File: src/rtl/rs_pkg.sv
// Shared types and constants for the multiply reservation station.
// Tag 0 marks an operand whose value is already present.
package rs_pkg;

  localparam int unsigned TAG_W  = 4;
  localparam int unsigned DATA_W = 32;

  typedef logic [TAG_W-1:0]  tag_t;
  typedef logic [DATA_W-1:0] data_t;

  localparam tag_t TAG_NONE = '0;

  typedef struct packed {
    logic  valid;
    data_t vj;
    data_t vk;
    tag_t  qj;
    tag_t  qk;
    tag_t  dest;
  } rs_entry_t;

  typedef enum logic [0:0] {StIdle, StBusy} fu_state_e;

  // True when a live CDB broadcast carries the tag this operand is waiting on.
  function automatic logic cdb_hit(input tag_t q, input logic cdb_valid, input tag_t cdb_tag);
    return cdb_valid && (cdb_tag != TAG_NONE) && (q == cdb_tag);
  endfunction

endpackage

File: src/rtl/rs_mul_if.sv
// Dispatch, CDB and multiply-unit signals of the multiply reservation station.
// The issue stage / environment is the master, the reservation station the slave.
interface rs_mul_if
  import rs_pkg::*;
#(
  parameter int unsigned NUM_ENTRY = 4
);
  localparam int unsigned OCC_W = $clog2(NUM_ENTRY + 1);

  logic             dispatch_valid;
  logic             dispatch_ready;
  data_t            dispatch_Vj;
  data_t            dispatch_Vk;
  tag_t             dispatch_Qj;
  tag_t             dispatch_Qk;
  tag_t             dispatch_dest;
  logic             cdb_valid;
  tag_t             cdb_tag;
  data_t            cdb_data;
  logic [8:0]       CDB_result;
  logic             fu_en;
  data_t            fu_a;
  data_t            fu_b;
  tag_t             fu_tag;
  logic [OCC_W-1:0] occupancy;

  modport master (
    output dispatch_valid, dispatch_Vj, dispatch_Vk, dispatch_Qj, dispatch_Qk, dispatch_dest,
    output cdb_valid, cdb_tag, cdb_data, CDB_result,
    input  dispatch_ready, fu_en, fu_a, fu_b, fu_tag, occupancy
  );

  modport slave (
    input  dispatch_valid, dispatch_Vj, dispatch_Vk, dispatch_Qj, dispatch_Qk, dispatch_dest,
    input  cdb_valid, cdb_tag, cdb_data, CDB_result,
    output dispatch_ready, fu_en, fu_a, fu_b, fu_tag, occupancy
  );

endinterface

File: src/rtl/rs_select.sv
// Lowest-index priority picker over a request vector.
module rs_select #(
  parameter int unsigned N     = 4,
  parameter int unsigned IDX_W = $clog2(N)
) (
  input  logic [N-1:0]     req,
  output logic             found,
  output logic [IDX_W-1:0] idx
);

  always_comb begin
    found = 1'b0;
    idx   = '0;
    // Descending scan so the lowest set bit is the last one written.
    for (int i = N - 1; i >= 0; i--) begin
      if (req[i]) begin
        found = 1'b1;
        idx   = IDX_W'(i);
      end
    end
  end

endmodule

File: src/rtl/rs_mul.sv
// Reservation station feeding a single multiply unit: holds ops until both operands
// arrive on the CDB, then issues one at a time while the unit is idle.
module rs_mul
  import rs_pkg::*;
#(
  parameter int unsigned NUM_ENTRY = 4,
  parameter int unsigned FU_INDEX  = 4
) (
  input logic    clk,
  input logic    rst,
  rs_mul_if.slave bus
);

  localparam int unsigned IDX_W = $clog2(NUM_ENTRY);
  localparam int unsigned OCC_W = $clog2(NUM_ENTRY + 1);

  rs_entry_t [NUM_ENTRY-1:0] ent_q, ent_d;
  fu_state_e                 state_q, state_d;
  tag_t                      tag_q, tag_d;

  logic [NUM_ENTRY-1:0] free_vec, ready_vec;
  logic                 free_found, ready_found;
  logic [IDX_W-1:0]     free_idx, ready_idx;
  logic [OCC_W-1:0]     occ;
  logic                 fu_done, issue, accept;
  rs_entry_t            new_ent;

  always_comb begin
    occ = '0;
    for (int i = 0; i < NUM_ENTRY; i++) begin
      free_vec[i]  = !ent_q[i].valid;
      ready_vec[i] = ent_q[i].valid && (ent_q[i].qj == TAG_NONE) && (ent_q[i].qk == TAG_NONE);
      occ          = occ + OCC_W'(ent_q[i].valid);
    end
  end

  rs_select #(
    .N     (NUM_ENTRY),
    .IDX_W (IDX_W)
  ) u_free_sel (
    .req   (free_vec),
    .found (free_found),
    .idx   (free_idx)
  );

  rs_select #(
    .N     (NUM_ENTRY),
    .IDX_W (IDX_W)
  ) u_ready_sel (
    .req   (ready_vec),
    .found (ready_found),
    .idx   (ready_idx)
  );

  assign fu_done = bus.CDB_result[FU_INDEX];
  assign issue   = (state_q == StIdle) && ready_found && !fu_done;
  assign accept  = bus.dispatch_valid && bus.dispatch_ready && free_found;

  assign bus.dispatch_ready = (occ != OCC_W'(NUM_ENTRY));
  assign bus.occupancy      = occ;
  assign bus.fu_en          = issue;
  assign bus.fu_a           = issue ? ent_q[ready_idx].vj : '0;
  assign bus.fu_b           = issue ? ent_q[ready_idx].vk : '0;
  assign bus.fu_tag         = issue ? ent_q[ready_idx].dest : tag_q;

  // Incoming op with same-cycle CDB bypass applied.
  always_comb begin
    new_ent       = '0;
    new_ent.valid = 1'b1;
    new_ent.dest  = bus.dispatch_dest;
    new_ent.vj    = bus.dispatch_Vj;
    new_ent.vk    = bus.dispatch_Vk;
    new_ent.qj    = bus.dispatch_Qj;
    new_ent.qk    = bus.dispatch_Qk;
    if (cdb_hit(bus.dispatch_Qj, bus.cdb_valid, bus.cdb_tag)) begin
      new_ent.vj = bus.cdb_data;
      new_ent.qj = TAG_NONE;
    end
    if (cdb_hit(bus.dispatch_Qk, bus.cdb_valid, bus.cdb_tag)) begin
      new_ent.vk = bus.cdb_data;
      new_ent.qk = TAG_NONE;
    end
  end

  always_comb begin
    ent_d = ent_q;
    for (int i = 0; i < NUM_ENTRY; i++) begin
      if (ent_q[i].valid && cdb_hit(ent_q[i].qj, bus.cdb_valid, bus.cdb_tag)) begin
        ent_d[i].vj = bus.cdb_data;
        ent_d[i].qj = TAG_NONE;
      end
      if (ent_q[i].valid && cdb_hit(ent_q[i].qk, bus.cdb_valid, bus.cdb_tag)) begin
        ent_d[i].vk = bus.cdb_data;
        ent_d[i].qk = TAG_NONE;
      end
    end
    // Issue and dispatch never touch the same slot: one is valid, the other free.
    if (issue) ent_d[ready_idx].valid = 1'b0;
    if (accept) ent_d[free_idx] = new_ent;
  end

  always_comb begin
    state_d = state_q;
    tag_d   = tag_q;
    unique case (state_q)
      StIdle: begin
        if (issue) begin
          state_d = StBusy;
          tag_d   = ent_q[ready_idx].dest;
        end
      end
      StBusy: begin
        if (fu_done) state_d = StIdle;
      end
      default: state_d = StIdle;
    endcase
  end

  always_ff @(posedge clk) begin
    if (rst) begin
      ent_q   <= '0;
      state_q <= StIdle;
      tag_q   <= TAG_NONE;
    end else begin
      ent_q   <= ent_d;
      state_q <= state_d;
      tag_q   <= tag_d;
    end
  end

endmodule

File: src/flat_wrapper.sv
// flat-port wrapper written by rule: the top's interface ports become plain ports
module rs_mul_flat import rs_pkg::*;
#(
  parameter int unsigned NUM_ENTRY = 4,
  parameter int unsigned FU_INDEX  = 4
)
  (clk, rst, bus_dispatch_valid, bus_dispatch_Vj, bus_dispatch_Vk, bus_dispatch_Qj, bus_dispatch_Qk, bus_dispatch_dest, bus_cdb_valid, bus_cdb_tag, bus_cdb_data, bus_CDB_result, bus_dispatch_ready, bus_fu_en, bus_fu_a, bus_fu_b, bus_fu_tag, bus_occupancy);
  rs_mul_if #(.NUM_ENTRY(NUM_ENTRY)) bus_i ();
  input logic clk;
  input logic rst;
  input wire logic [$bits(bus_i.dispatch_valid)-1:0] bus_dispatch_valid;
  input wire logic [$bits(bus_i.dispatch_Vj)-1:0] bus_dispatch_Vj;
  input wire logic [$bits(bus_i.dispatch_Vk)-1:0] bus_dispatch_Vk;
  input wire logic [$bits(bus_i.dispatch_Qj)-1:0] bus_dispatch_Qj;
  input wire logic [$bits(bus_i.dispatch_Qk)-1:0] bus_dispatch_Qk;
  input wire logic [$bits(bus_i.dispatch_dest)-1:0] bus_dispatch_dest;
  input wire logic [$bits(bus_i.cdb_valid)-1:0] bus_cdb_valid;
  input wire logic [$bits(bus_i.cdb_tag)-1:0] bus_cdb_tag;
  input wire logic [$bits(bus_i.cdb_data)-1:0] bus_cdb_data;
  input wire logic [$bits(bus_i.CDB_result)-1:0] bus_CDB_result;
  output wire logic [$bits(bus_i.dispatch_ready)-1:0] bus_dispatch_ready;
  output wire logic [$bits(bus_i.fu_en)-1:0] bus_fu_en;
  output wire logic [$bits(bus_i.fu_a)-1:0] bus_fu_a;
  output wire logic [$bits(bus_i.fu_b)-1:0] bus_fu_b;
  output wire logic [$bits(bus_i.fu_tag)-1:0] bus_fu_tag;
  output wire logic [$bits(bus_i.occupancy)-1:0] bus_occupancy;
  assign bus_i.dispatch_valid = bus_dispatch_valid;
  assign bus_i.dispatch_Vj = bus_dispatch_Vj;
  assign bus_i.dispatch_Vk = bus_dispatch_Vk;
  assign bus_i.dispatch_Qj = bus_dispatch_Qj;
  assign bus_i.dispatch_Qk = bus_dispatch_Qk;
  assign bus_i.dispatch_dest = bus_dispatch_dest;
  assign bus_i.cdb_valid = bus_cdb_valid;
  assign bus_i.cdb_tag = bus_cdb_tag;
  assign bus_i.cdb_data = bus_cdb_data;
  assign bus_i.CDB_result = bus_CDB_result;
  assign bus_dispatch_ready = bus_i.dispatch_ready;
  assign bus_fu_en = bus_i.fu_en;
  assign bus_fu_a = bus_i.fu_a;
  assign bus_fu_b = bus_i.fu_b;
  assign bus_fu_tag = bus_i.fu_tag;
  assign bus_occupancy = bus_i.occupancy;
  rs_mul #(.NUM_ENTRY(NUM_ENTRY), .FU_INDEX(FU_INDEX)) u_core (.clk(clk), .rst(rst), .bus(bus_i));
endmodule
File: config.mk
export PLATFORM = ihp-sg13g2
export DESIGN_NAME = rs_mul_flat
export DESIGN_NICKNAME = d
export VERILOG_FILES = /design/src/rtl/rs_pkg.sv /design/src/rtl/rs_mul_if.sv /design/src/rtl/rs_select.sv /design/src/rtl/rs_mul.sv /design/src/flat_wrapper.sv
export SDC_FILE = /design/constraint.sdc
export NUM_CORES = 1
export LEC_CHECK = 0
export BUFFER_PORTS_ARGS = -buffer_cell sg13g2_buf_2
export CAP_MARGIN = 20
export CORE_AREA = 18 18 277 280
export DETAILED_ROUTE_END_ITERATION = 12
export DIE_AREA = 0 0 295 298
export PLACE_DENSITY = 0.88
export SYNTH_ARGS = -nofsm -noshare
export SYNTH_HDL_FRONTEND = slang
export SYNTH_SLANG_ARGS = --single-unit
File: constraint.sdc
create_clock -name clk -period 2.6 [get_ports clk]
set_clock_uncertainty 0.15 [all_clocks]
set_input_delay 0.39 -clock clk [delete_from_list [all_inputs] [get_ports clk]]
set_output_delay 0.39 -clock clk [all_outputs]
set_load 0.05 [all_outputs]
# Yosys cells after proc, flatten, opt, wreduce, memory -nomap -nowiden
# Cells that the tools add are included.
dict set report op_classes {
  n_addsub 3
  multipliers 0
  n_div 0
  n_lt_le_gt_ge 4
  n_eq_ne 11
  shifts 0
  muxes 52
  bitwise 1
  n_reduce_logical 43
}
# operator count
set ops {}
lappend ops {{$bwmux W308} 2}
lappend ops {{$mux W308} 2}
lappend ops {{$mux W32} 12}
lappend ops {{$demux W77 S2} 2}
lappend ops {{$bmux W77 S2} 1}
lappend ops {{$mux W77} 2}
lappend ops {{$mux W76} 1}
lappend ops {{$mux W4} 11}
lappend ops {{$eq A4 B4 Y1} 10}
lappend ops {{$logic_and A1 B1 Y1} 33}
lappend ops {{$logic_not A4 Y1} 8}
lappend ops {{$mux W2} 8}
lappend ops {{$mux W1} 10}
lappend ops {{$add A3 B1 Y3} 2}
lappend ops {{$lt A2 B3 Y1 const B} 2}
lappend ops {{$ge A2 B1 Y1 const B} 2}
lappend ops {{$reduce_bool A4 Y1} 1}
lappend ops {{$ne A3 B3 Y1 const B} 1}
lappend ops {{$add A1 B1 Y2} 1}
lappend ops {{$pmux W1 S2} 1}
lappend ops {{$logic_not A1 Y1} 1}
lappend ops {{$not A1 Y1} 1}
dict set report totals {
  regBits 313
  latch_bits 0
  ramBits 0
  mem_bits_ro 0
  input_bits 125
  memories 0
}

# Longest topological paths before layout
# Gate-level depths: netlist (run 1).
dict set report depth {
  word_depth 15
  depth_mapped 10
}

# Cells and area by module
# From an unflattened synthesis (run 1), not the netlist that was laid out.
dict set report hier_totals {
  cells_unflattened 2069
  hier_area_um2 36226.3
}
# mod n_inst cells_each area_per_inst_um2
set by_module_without_submodules {}
lappend by_module_without_submodules {rs_mul 1 2057 36102.9}
lappend by_module_without_submodules {rs_select 2 6 61.7}

# Worst setup path after synthesis (run 1)
# No wires, ideal clock.
dict set report synth_path {
  path_kind {register -> output}
  start {register u_core.ent_q[76] (netlist name)}
  end {output port bus_occupancy[1]}
  arrival_time_ns 1.469
  slack_ns 0.591
  path_stages_with_launch 5
  cell_sequence {dfrbpq_1 -> buf_8 -> nand4_1 -> inv_1 -> nor3_1}
}
dict set report synth_between {
  elab_chain_cells 3
}
# item line_no
set synth_lines {}
lappend synth_lines {{from (decl)} rs_mul.sv:17} ;# rs_entry_t [NUM_ENTRY-1:0] ent_q, ent_d;
lappend synth_lines {{from (signal assigned)} rs_mul.sv:125} ;# ent_q <= ent_d;
lappend synth_lines {{$add A1 B1 Y2} rs_mul.sv:33} ;# occ = occ + OCC_W'(ent_q[i].valid);
lappend synth_lines {{$add A3 B1 Y3 (2 in series)} rs_mul.sv:33}
lappend synth_lines {{to (decl)} flat_wrapper.sv:26} ;# output wire logic [$bits(bus_i.occupancy)-1:0] bus_occupancy;
# No other way between the ends.

# Final worst setup path (run 1)
dict set report layout_path {
  start {register u_core.ent_q[237] (netlist name)}
  end {output port bus_fu_a[30]}
}
dict set report layout_between {
  elab_chain_cells 9
  word_cells_on_any_way 15
  classes_between {mux (11); reduce/logical (4)}
}
# item line_no
set layout_lines {}
lappend layout_lines {{$logic_not A4 Y1 (*)} rs_mul.sv:32} ;# ready_vec[i] = ent_q[i].valid && (ent_q[i].qj == TAG_NONE) && (ent_q[i].qk == TAG_NONE);
lappend layout_lines {{$logic_and A1 B1 Y1 (*)} rs_mul.sv:32}
lappend layout_lines {{$mux W2 or $mux W1 (tied branches) (4 in series)} rs_select.sv:16} ;# if (req[i]) begin
lappend layout_lines {{$bmux W77 S2 or $logic_and A1 B1 Y1 (tied branches)} {rs_mul.sv:62, rs_mul.sv:56}}
lappend layout_lines {{$mux W76 (implied by the code) or $logic_and A1 B1 Y1 (tied branches)} {rs_mul.sv:62, rs_mul.sv:56}}
lappend layout_lines {{$mux W32 (*)} rs_mul.sv:62} ;# assign bus.fu_a = issue ? ent_q[ready_idx].vj : '0;
lappend layout_lines {{to (decl)} flat_wrapper.sv:23} ;# output wire logic [$bits(bus_i.fu_a)-1:0] bus_fu_a;
# Mark *: on every way between the ends. The rest lies on a longest branch, timed or not. The select of a mux whose other input is x is not followed.

==> results summary, run 1 <==
The destination of the worst register-to-register timing path is u_core.ent_q[111]. Power spread over the standard cell area amounts to ~270 mW/mm2. At the later pin of the worst-skew pair, clock insertion delay measures approximately 0.32 ns. Summed over all cells, the static leakage comes to ~1700 nW. Setup repair after global routing could not meet its margin everywhere.

The max-fanout violation count came to 0. The count of final max-slew check failures was 0. The clock passes through at most 3 buffers. Of the synthesized area, sequential elements account for 38.5%.

The number of distinct library cells after synthesis is 37. The number of antenna diodes in the final layout is 0. The number of antenna violations at the first check in global routing is 0. In the synthesized netlist the dominant register cell turns out to be sg13g2_dfrbpq_1.

The power consumption is between 10 and 15 mW. The die covers just under 0.09 mm2. Cells with a size suffix above 1 make up a little under a fifth of the layout.

For this run, the number of Yosys warnings is 1. The fill cell instance count of the final layout came out at around 3.2k. The overall routed net length is roughly 110000 um. The routed design uses 46900 um of Metal3 wire.

At the pin with the least slew margin, the transition time is 0.507 ns. The DRC violations left came out at 0. The post-layout minimum cycle time came out at between 2 and 3 ns. The Metal4 layer wire length in the routed design is between 15000 and 20000 um.

The detailed router placed between 20k and 25k vias in this run. Of the post-synthesis cell area, the dominant cell type holds 38.5%. The setup path with the least slack is of type flip-flop to output port.

Cells fill a little under 70% of the core in the end. The antenna violation net count after detailed routing is 0. The first detailed-routing pass ran for 5 iterations. TritonCTS built the clock tree. The floorplan core area is about 0.067 mm2. Once detailed placement completed, the half-perimeter wirelength came to 86100 um. The hold-critical path endpoint is u_core.state_q. The worst setup path is captured at an output port. The max-cap violation count came out at 0.

The final hold violation count is 0. The register-to-register path setup slack is 0.61 ns. The startpoint identified for the worst hold timing path is bus_CDB_result[4]. The number of global-route vias before repair came out at ~22k. The overall overflow remaining after global route is 0. The required time of the worst setup path came out at roughly 2.1 ns. In this run the worst hold path is classified as primary input to flip-flop. The floorplan row count came out at 69. The wire length the detailed router placed on Metal2 came out at around 49000 um. In this run the tool buffered the top-level ports with 189 buffer cells. Clock-pin slew was measured on the worst setup and hold paths at roughly 0.03 ns. After routing, the total negative slack on setup checks comes to 0 ns. Of the available clock period, the critical path in the final layout requires slightly below 100%. IR analysis of the VDD net gives a maximum drop of ~11 mV.

Along the worst hold path, the cell count comes to 2. The number of sinks handled by clock tree synthesis came out at about 310. The first routing iteration left roughly 2.8k violations. The worst pin sits at a relative slew slack of approximately four fifths. The commonest cells after synthesis are sg13g2_nor3_1 (361), sg13g2_dfrbpq_1 (313), sg13g2_o21ai_1 (262). The post-layout net count came out at around 3.3k. The mean instance size in the synthesized netlist is between 15 and 20 um2.

The flow ran to the end, and the final reports show no timing, DRC or antenna violations. The synthesized design contains about 310 register bits. Summed over all instances, the cell type with the most area after synthesis is sg13g2_dfrbpq_1. During I/O placement, the number of pins put on the boundary was around 200.

Dividing the detail-routed wire length by the instance count gives around 35 um. The die is around 300 um wide. The area of the mapped netlist is roughly 0.04 mm2. The global-route wire length before repair is around 170000 um. The total clock buffers created by CTS came out at between 40 and 50. The area growth from synthesis to layout is 13.9%.

The number of standard cells after synthesis came out at about 2.6k. The number of cells on the worst reg-to-reg path came out at 8. The die height is between 200 and 300 um. The root buffer cell chosen for the clock tree is sg13g2_buf_8. The starting density of the core came out at between 50% and 60%.

Of all nets on the critical path, the largest fanout is 7. The placer's final routability congestion estimate came out at about 0.57. The total of hold buffers inserted after clock tree synthesis is 0.

Sorting the synthesized cells by area gives the leading types as sg13g2_dfrbpq_1 (38%), sg13g2_nor3_1 (8.2%), sg13g2_nor3_2 (6.5%), sg13g2_and3_1 (6.2%), sg13g2_o21ai_1 (6.0%). Across every metal layer, demand over resource in global routing totals between 10% and 20%. The detailed-route vias per instance came out at 7.40.

The data arrival at the endpoint of the critical path is 2.01 ns. The maximum number of pins on one net before global-route repair came out at 9. The number of tap cells added at floorplan is 0. STA classifies the critical path startpoint as a flip-flop. The achievable clock frequency came out at between 300 and 400 MHz. The number of setup violations in the final report came out at 0. The start of the worst register-to-register path is u_core.ent_q[76].

By instance count, the leading cell after synthesis is sg13g2_nor3_1. The deepest level of the CTS H-tree is 3.
[registers in the layout, summed over array words and instances, names as in the netlist]
| register | cells |
|---|---|
| u_core.ent_q | 308 |
| u_core.state_q | 1 |
| u_core.tag_q | 4 |
[worst max-delay path, stage by stage (launching register included)]
cell and delay [ns]:
sg13g2_dfrbpq_1 0.21, sg13g2_nor4_1 0.16, sg13g2_and4_2 0.26, sg13g2_and4_2 0.29, sg13g2_buf_4 0.17, sg13g2_buf_1 0.13
sg13g2_a221oi_1 0.11, sg13g2_a21oi_1 0.18, sg13g2_buf_4 0.19
[routing by layer]
metal / part of all wire (%) / up-vias / track usage (%)
Metal1: - / 10600 / -
Metal2: 43 / 10800 / 38.2
Metal4: 14 / 81 / 3.46
Metal5: 0.55 / - / 0
Metal3: 42 / 2207 / 24.3
[per-stage QoR]
stage | cells | area, um2 | hold slack (ns) | setup WS (ns)
finish | 3202 | 45400 | 0.0746 | 0.0465
floorplan | 2870 | 42100 | 0.125 | 0.591
detailed placement | 3140 | 42900 | 0.140 | 0.227
CTS | 3194 | 45100 | 0.0500 | -0.0000433
global route | 3202 | 45400 | 0.0364 | -0.0463
global placement | 3140 | 42900 | 0.134 | 0.240
[repair_timing]
item	4_1_cts	5_1_grt
gates cloned	0	0
setup buffers	3	8
hold endpoints to repair	0	0
pin swaps	3	8
endpoints found under the setup margin	56	63
resized for setup	22	56
[cell type report]
| class | count | area, um2 | area share, % |
|---|---|---|---|
| multi-input combinational | 1777 | 19600 | 43.3 |
| clock buffer | 50 | 2070 | 4.56 |
| inverter | 111 | 606 | 1.33 |
| clock inverter | 1 | 5.44 | 0.0120 |
| tie | 313 | 2270 | 5.00 |
| sequential | 313 | 15300 | 33.8 |
| timing repair buffer | 637 | 5460 | 12.0 |
[logic make-up after synthesis]
family,after synthesis,synth area share [%]
DFF,313,38.5
xor gates and xnor gates,43,1.57
and+or+nand+nor,1015,28.0
buffers and inverters,467,12.4
other,1,0.0182
AOI/OAI and AO/OA,719,19.5
[how the worst max path moves through the flow]
stage | start | end | slack (ns)
floorplan | u_core.ent_q[76] | bus_occupancy[1] | 0.59
global placement | u_core.ent_q[161] | bus_fu_a[20] | 0.24
detailed placement | u_core.ent_q[7] | bus_fu_b[14] | 0.23
CTS | u_core.ent_q[240] | bus_fu_a[20] | -0.00004
global route | u_core.ent_q[237] | bus_fu_a[30] | -0.05
finish | u_core.ent_q[237] | bus_fu_a[30] | 0.05
[power breakdown]
| group | switching, mW | total (mW) | internal (mW) |
|---|---|---|---|
| Clock | 1.47 | 4.01 | 2.54 |
| Sequential | 0.0694 | 6.81 | 6.74 |
| Combinational | 0.919 | 1.28 | 0.364 |
| Total | 2.46 | 12.1 | 9.65 |
[placed cells by master, fill, tap and decap left out, types with 159 or more instances in the layout]
cell	count
sg13g2_dfrbpq_1	313
sg13g2_a21oi_1	171
sg13g2_nand3_1	189
sg13g2_and3_1	193
sg13g2_nor3_2	159
sg13g2_nor3_1	360
sg13g2_tiehi	313
sg13g2_o21ai_1	262
sg13g2_buf_2	243
sg13g2_buf_1	350
Power figures use the tool's default switching activity.
==> run 2: changes to the inputs <==
ABC_AREA = 1   (was default)
CORE_AREA = 18 18 267 270   (was 18 18 277 280)
DIE_AREA = 0 0 285 288   (was 0 0 295 298)
GPL_ROUTABILITY_DRIVEN = 0   (was default)
HOLD_SLACK_MARGIN = 0.08   (was default)
==> results summary, run 2 <==
The static leakage came out at between 1000 and 1500 nW. The number of antenna repair diodes came out at 0. The die height came out at roughly 290 um. The largest registers in the layout are u_core.ent_q x308, u_core.tag_q x4, u_core.state_q x1.

In the layout the commonest cells are sg13g2_nor2_1 (489), sg13g2_a21oi_1 (414), sg13g2_tiehi (313). The number of standard cells after synthesis is between 2k and 3k. Once detailed placement completed, the half-perimeter wirelength came to 74300 um. The number of buffer and inverter instances along the worst setup path is 10. The deepest level of the CTS H-tree is 3. The fraction of synthesized cell area taken by the top area cell type is a little over two fifths.

The worst-path cell with the longest stage delay is sg13g2_dfrbpq_1. Sequential cells burn a little under three fifths of the power. Dividing the synthesized area by the synthesized cell count gives around 14 um2. The layout has approximately 3k filler cells. The number of global-route vias before repair came out at 19.6k. The total clock buffers created by CTS is between 40 and 50.

The tree is rooted in a sg13g2_buf_8. The starting density of the core came out at 59.2%. The data arrival at the endpoint of the critical path is approximately 2 ns. Summed over all instances, the cell type with the most area after synthesis is sg13g2_dfrbpq_1.

The number of antenna violations at the first check in global routing came out at 0. The library cell used most frequently in the layout, excluding fill and tap cells, is sg13g2_nor2_1. TritonCTS built the clock tree. The floorplan step defined a die boundary enclosing 0.0821 mm2. Setup repair after global routing could not meet its margin everywhere. Combinational cells account for under 10% of the total power.

The number of distinct library cells after synthesis is 30. The signed area change from the synthesized netlist to the final layout came out at 15.1%. The worst setup path is of the flip-flop to output port kind.

The post-CTS clock slew at the launch and capture registers of the worst setup and hold paths came out at 0.03 ns. The clock power share came out at between 30 and 40%. The DRC marker count from the first detailed-route iteration came out at 2040. The required time of the worst setup path is between 2 and 2.5 ns. The count of final max-slew check failures is 0. Summed over all layers, the routed wires come to around 96000 um. The wire length the detailed router placed on Metal2 came out at between 40000 and 50000 um.

The largest single stage delay on the critical path is 0.21 ns. The maximum resistive drop on vdd is 6.96 mV. Of all nets on the critical path, the largest fanout is 4. The max-cap violation count came out at 0. The Metal4 layer wire length in the routed design is between 9000 and 10000 um. The net switching power is between 2 and 2.5 mW. Entering global routing, the biggest net connects 9 pins. After floorplanning, the core was divided into 66 placement rows. The internal power summed over all cells is approximately 9.6 mW.

Ranked by instance count, the synthesized netlist is headed by sg13g2_nor2_1 (496), sg13g2_a21oi_1 (423), sg13g2_dfrbpq_1 (313). The overall overflow remaining after global route came out at 0. The register with the most flip-flops in the layout has a little over 300 of them. The final hold violation count is 0. The fraction of layout cells with a size suffix above 1 is about an eighth. The synthesized netlist devotes between 30% and 40% of its cell area to simple gates.

The final critical path takes up a little under 100% of the cycle. In the synthesized netlist the dominant register cell turns out to be sg13g2_dfrbpq_1. In this design, the critical path's most frequently occurring cell is sg13g2_buf_1.

The flow ran to the end, and the final reports show no timing, DRC or antenna violations. The achievable clock frequency came out at between 300 and 400 MHz. The total vias in the final route is between 20k and 25k. The source-to-sink clock delay at the later pin of the worst-skew pair came out at about 0.31 ns. The number of setup violations in the final report is 0. The number of detailed-routing iterations run before antenna repair came out at 7. The synthesized design contains between 300 and 400 register bits. The I/O pin count came out at between 150 and 200. Clock tree synthesis found a total of between 300 and 400 sinks.

The post-detailed-route wirelength per cell came out at just under 30 um. Summing the areas of all compound-gate instances in the mapped netlist gives roughly 15% of the synthesized area. Sequential elements use approximately two fifths of the synthesized area. STA classifies the critical path endpoint as an output port. The Metal3 layer wire length in the routed design came out at between 40000 and 50000 um. The startpoint kind of the worst setup timing path is a flip-flop. The worst relative slew slack came out at 81.6%.

The DRC violations left is 0. For this run, the number of Yosys warnings is 1. In this design, the largest share of critical-path delay is due to buffers and inverters.

In this run the cell area of the synthesized design comes to between 0.03 and 0.04 mm2. The power consumption is 11.8 mW. Sorting the synthesized cells by area gives the leading types as sg13g2_dfrbpq_1 (42%), sg13g2_a21oi_1 (10%), sg13g2_nor2_1 (9.8%), sg13g2_nand3_1 (5.6%), sg13g2_nand2_1 (4.0%). The total negative slack came out at 0 ns. The first global-routing pass estimated approximately 140000 um of wire. The min-delay analysis places its worst path in the category flip-flop to flip-flop.

The critical path goes through nor3_2 > nand3_1 > buf_1 > buf_1 > buf_1 > buf_1 > buf_1 > buf_1 > buf_1 > buf_1 > buf_1 > nor3_1 > nor2b_1 > nand2_1 > nor2_1 > nor2_2 > buf_8. The max-fanout violation count is 0. The number of buffer cells added on primary ports is about 190. The post-layout net count is approximately 3.4k. The proportion of total power due to net switching is a little under a fifth. The antenna violation net count after detailed routing is 0. The total global routing track utilization is roughly 15%. Counting flops per register, the top entry is u_core.ent_q. After synthesis, the largest family of logic cells by area is simple AND/OR/NAND/NOR gates. The floorplan core area is around 0.062 mm2. Measured along the x axis, the die boundary spans about 290 um. The xor-xnor portion of the synthesized cell area came out at less than 1%.

Yosys instantiated no cell more often than sg13g2_nor2_1. The total power per unit cell area came out at 280 mW/mm2. The share of cell area taken by muxes after synthesis came out at 0%. Across the placement rows, the number of tap cells is 0. The detailed-route vias per instance is around 6.3. No sink is reached through more buffers than the 3 on the longest clock path. At the pin with the least slew margin, the transition time is 0.462 ns. The post-layout minimum cycle time is 2.55 ns.
==> run 2: path summary, 6_finish.rpt <==
check,startpoint,to,slack (ns),cells after the start
worst max-delay path,u_core.ent_q[160],bus_fu_tag[2],0.05,17
worst min-delay path,u_core.ent_q[157],u_core.ent_q[157],0.14,2
worst max register to register,u_core.ent_q[76],u_core.ent_q[288],0.44,11
worst min register to register,u_core.ent_q[157],u_core.ent_q[157],0.14,2
==> run 2: per-layer routing <==
layer | global-route usage [%] | part of all wire, % | vias up
Metal1 | - | - | 9892
Metal2 | 35.3 | 46 | 9442
Metal3 | 23.1 | 44 | 1432
Metal4 | 2.01 | 10 | 48
Metal5 | 0.0588 | 0.39 | -
==> run 2: tightest hold or removal path: cells and delay by family, from the launching register on <==
family / cells / cell delay (ns)
AO/OA/AOI/OAI: 1 / 0.05
buffers and inverters: 1 / 0.04
flip-flops: 1 / 0.16
==> run 2: cells by family (layout without fill, tap and decap cells) <==
kind of cell	after synthesis	after routing
xor+xnor	21	21
simple gates	1342	1342
buf+inv	433	718
flops	313	313
other cells	1	313
compound gates	577	577
==> run 2: repair_timing <==
action / 4_1_cts / 5_1_grt
pin swaps: 3 / 6
hold buffers: 1 / 0
resized for setup: 10 / 72
hold endpoints to repair: 1 / 0
setup buffers: 4 / 20
endpoints found under the setup margin: 44 / 63
==> run 2: metrics by stage <==
step | std cells | setup WS [ns] | area [um2] | hold WS, ns | utilization, %
floorplan | 2999 | 0.635 | 39000 | 0.119 | -
global placement | 3209 | 0.308 | 39600 | 0.140 | 63.9
detailed placement | 3209 | 0.232 | 39600 | 0.143 | 63.9
CTS | 3265 | 0.000129 | 41800 | 0.123 | 67.3
global route | 3284 | -0.113 | 42300 | 0.113 | 68.2
finish | 3284 | 0.0550 | 42300 | 0.144 | 68.2
==> run 2: power groups by stage <==
| stage | logic, mW | clock network, mW | registers, mW |
|---|---|---|---|
| CTS | 1.03 | 3.95 | 6.77 |
| floorplan | 0.753 | 0 | 6.80 |
| detailed placement | 1.01 | 0 | 6.82 |
| global placement | 0.988 | 0 | 6.82 |
| global route | 1.18 | 4.13 | 6.78 |
| finish | 1.10 | 3.98 | 6.77 |
==> run 2: cell type report <==
cell class | instances | area, um2 | area share [%]
multi-input cells | 1940 | 17100 | 40.5
repair buffers | 509 | 4550 | 10.7
tie cells | 313 | 2270 | 5.37
inverters | 158 | 914 | 2.16
flip-flops and latches | 313 | 15300 | 36.3
clock buffers | 50 | 2070 | 4.90
clock inverters | 1 | 5.44 | 0.0129
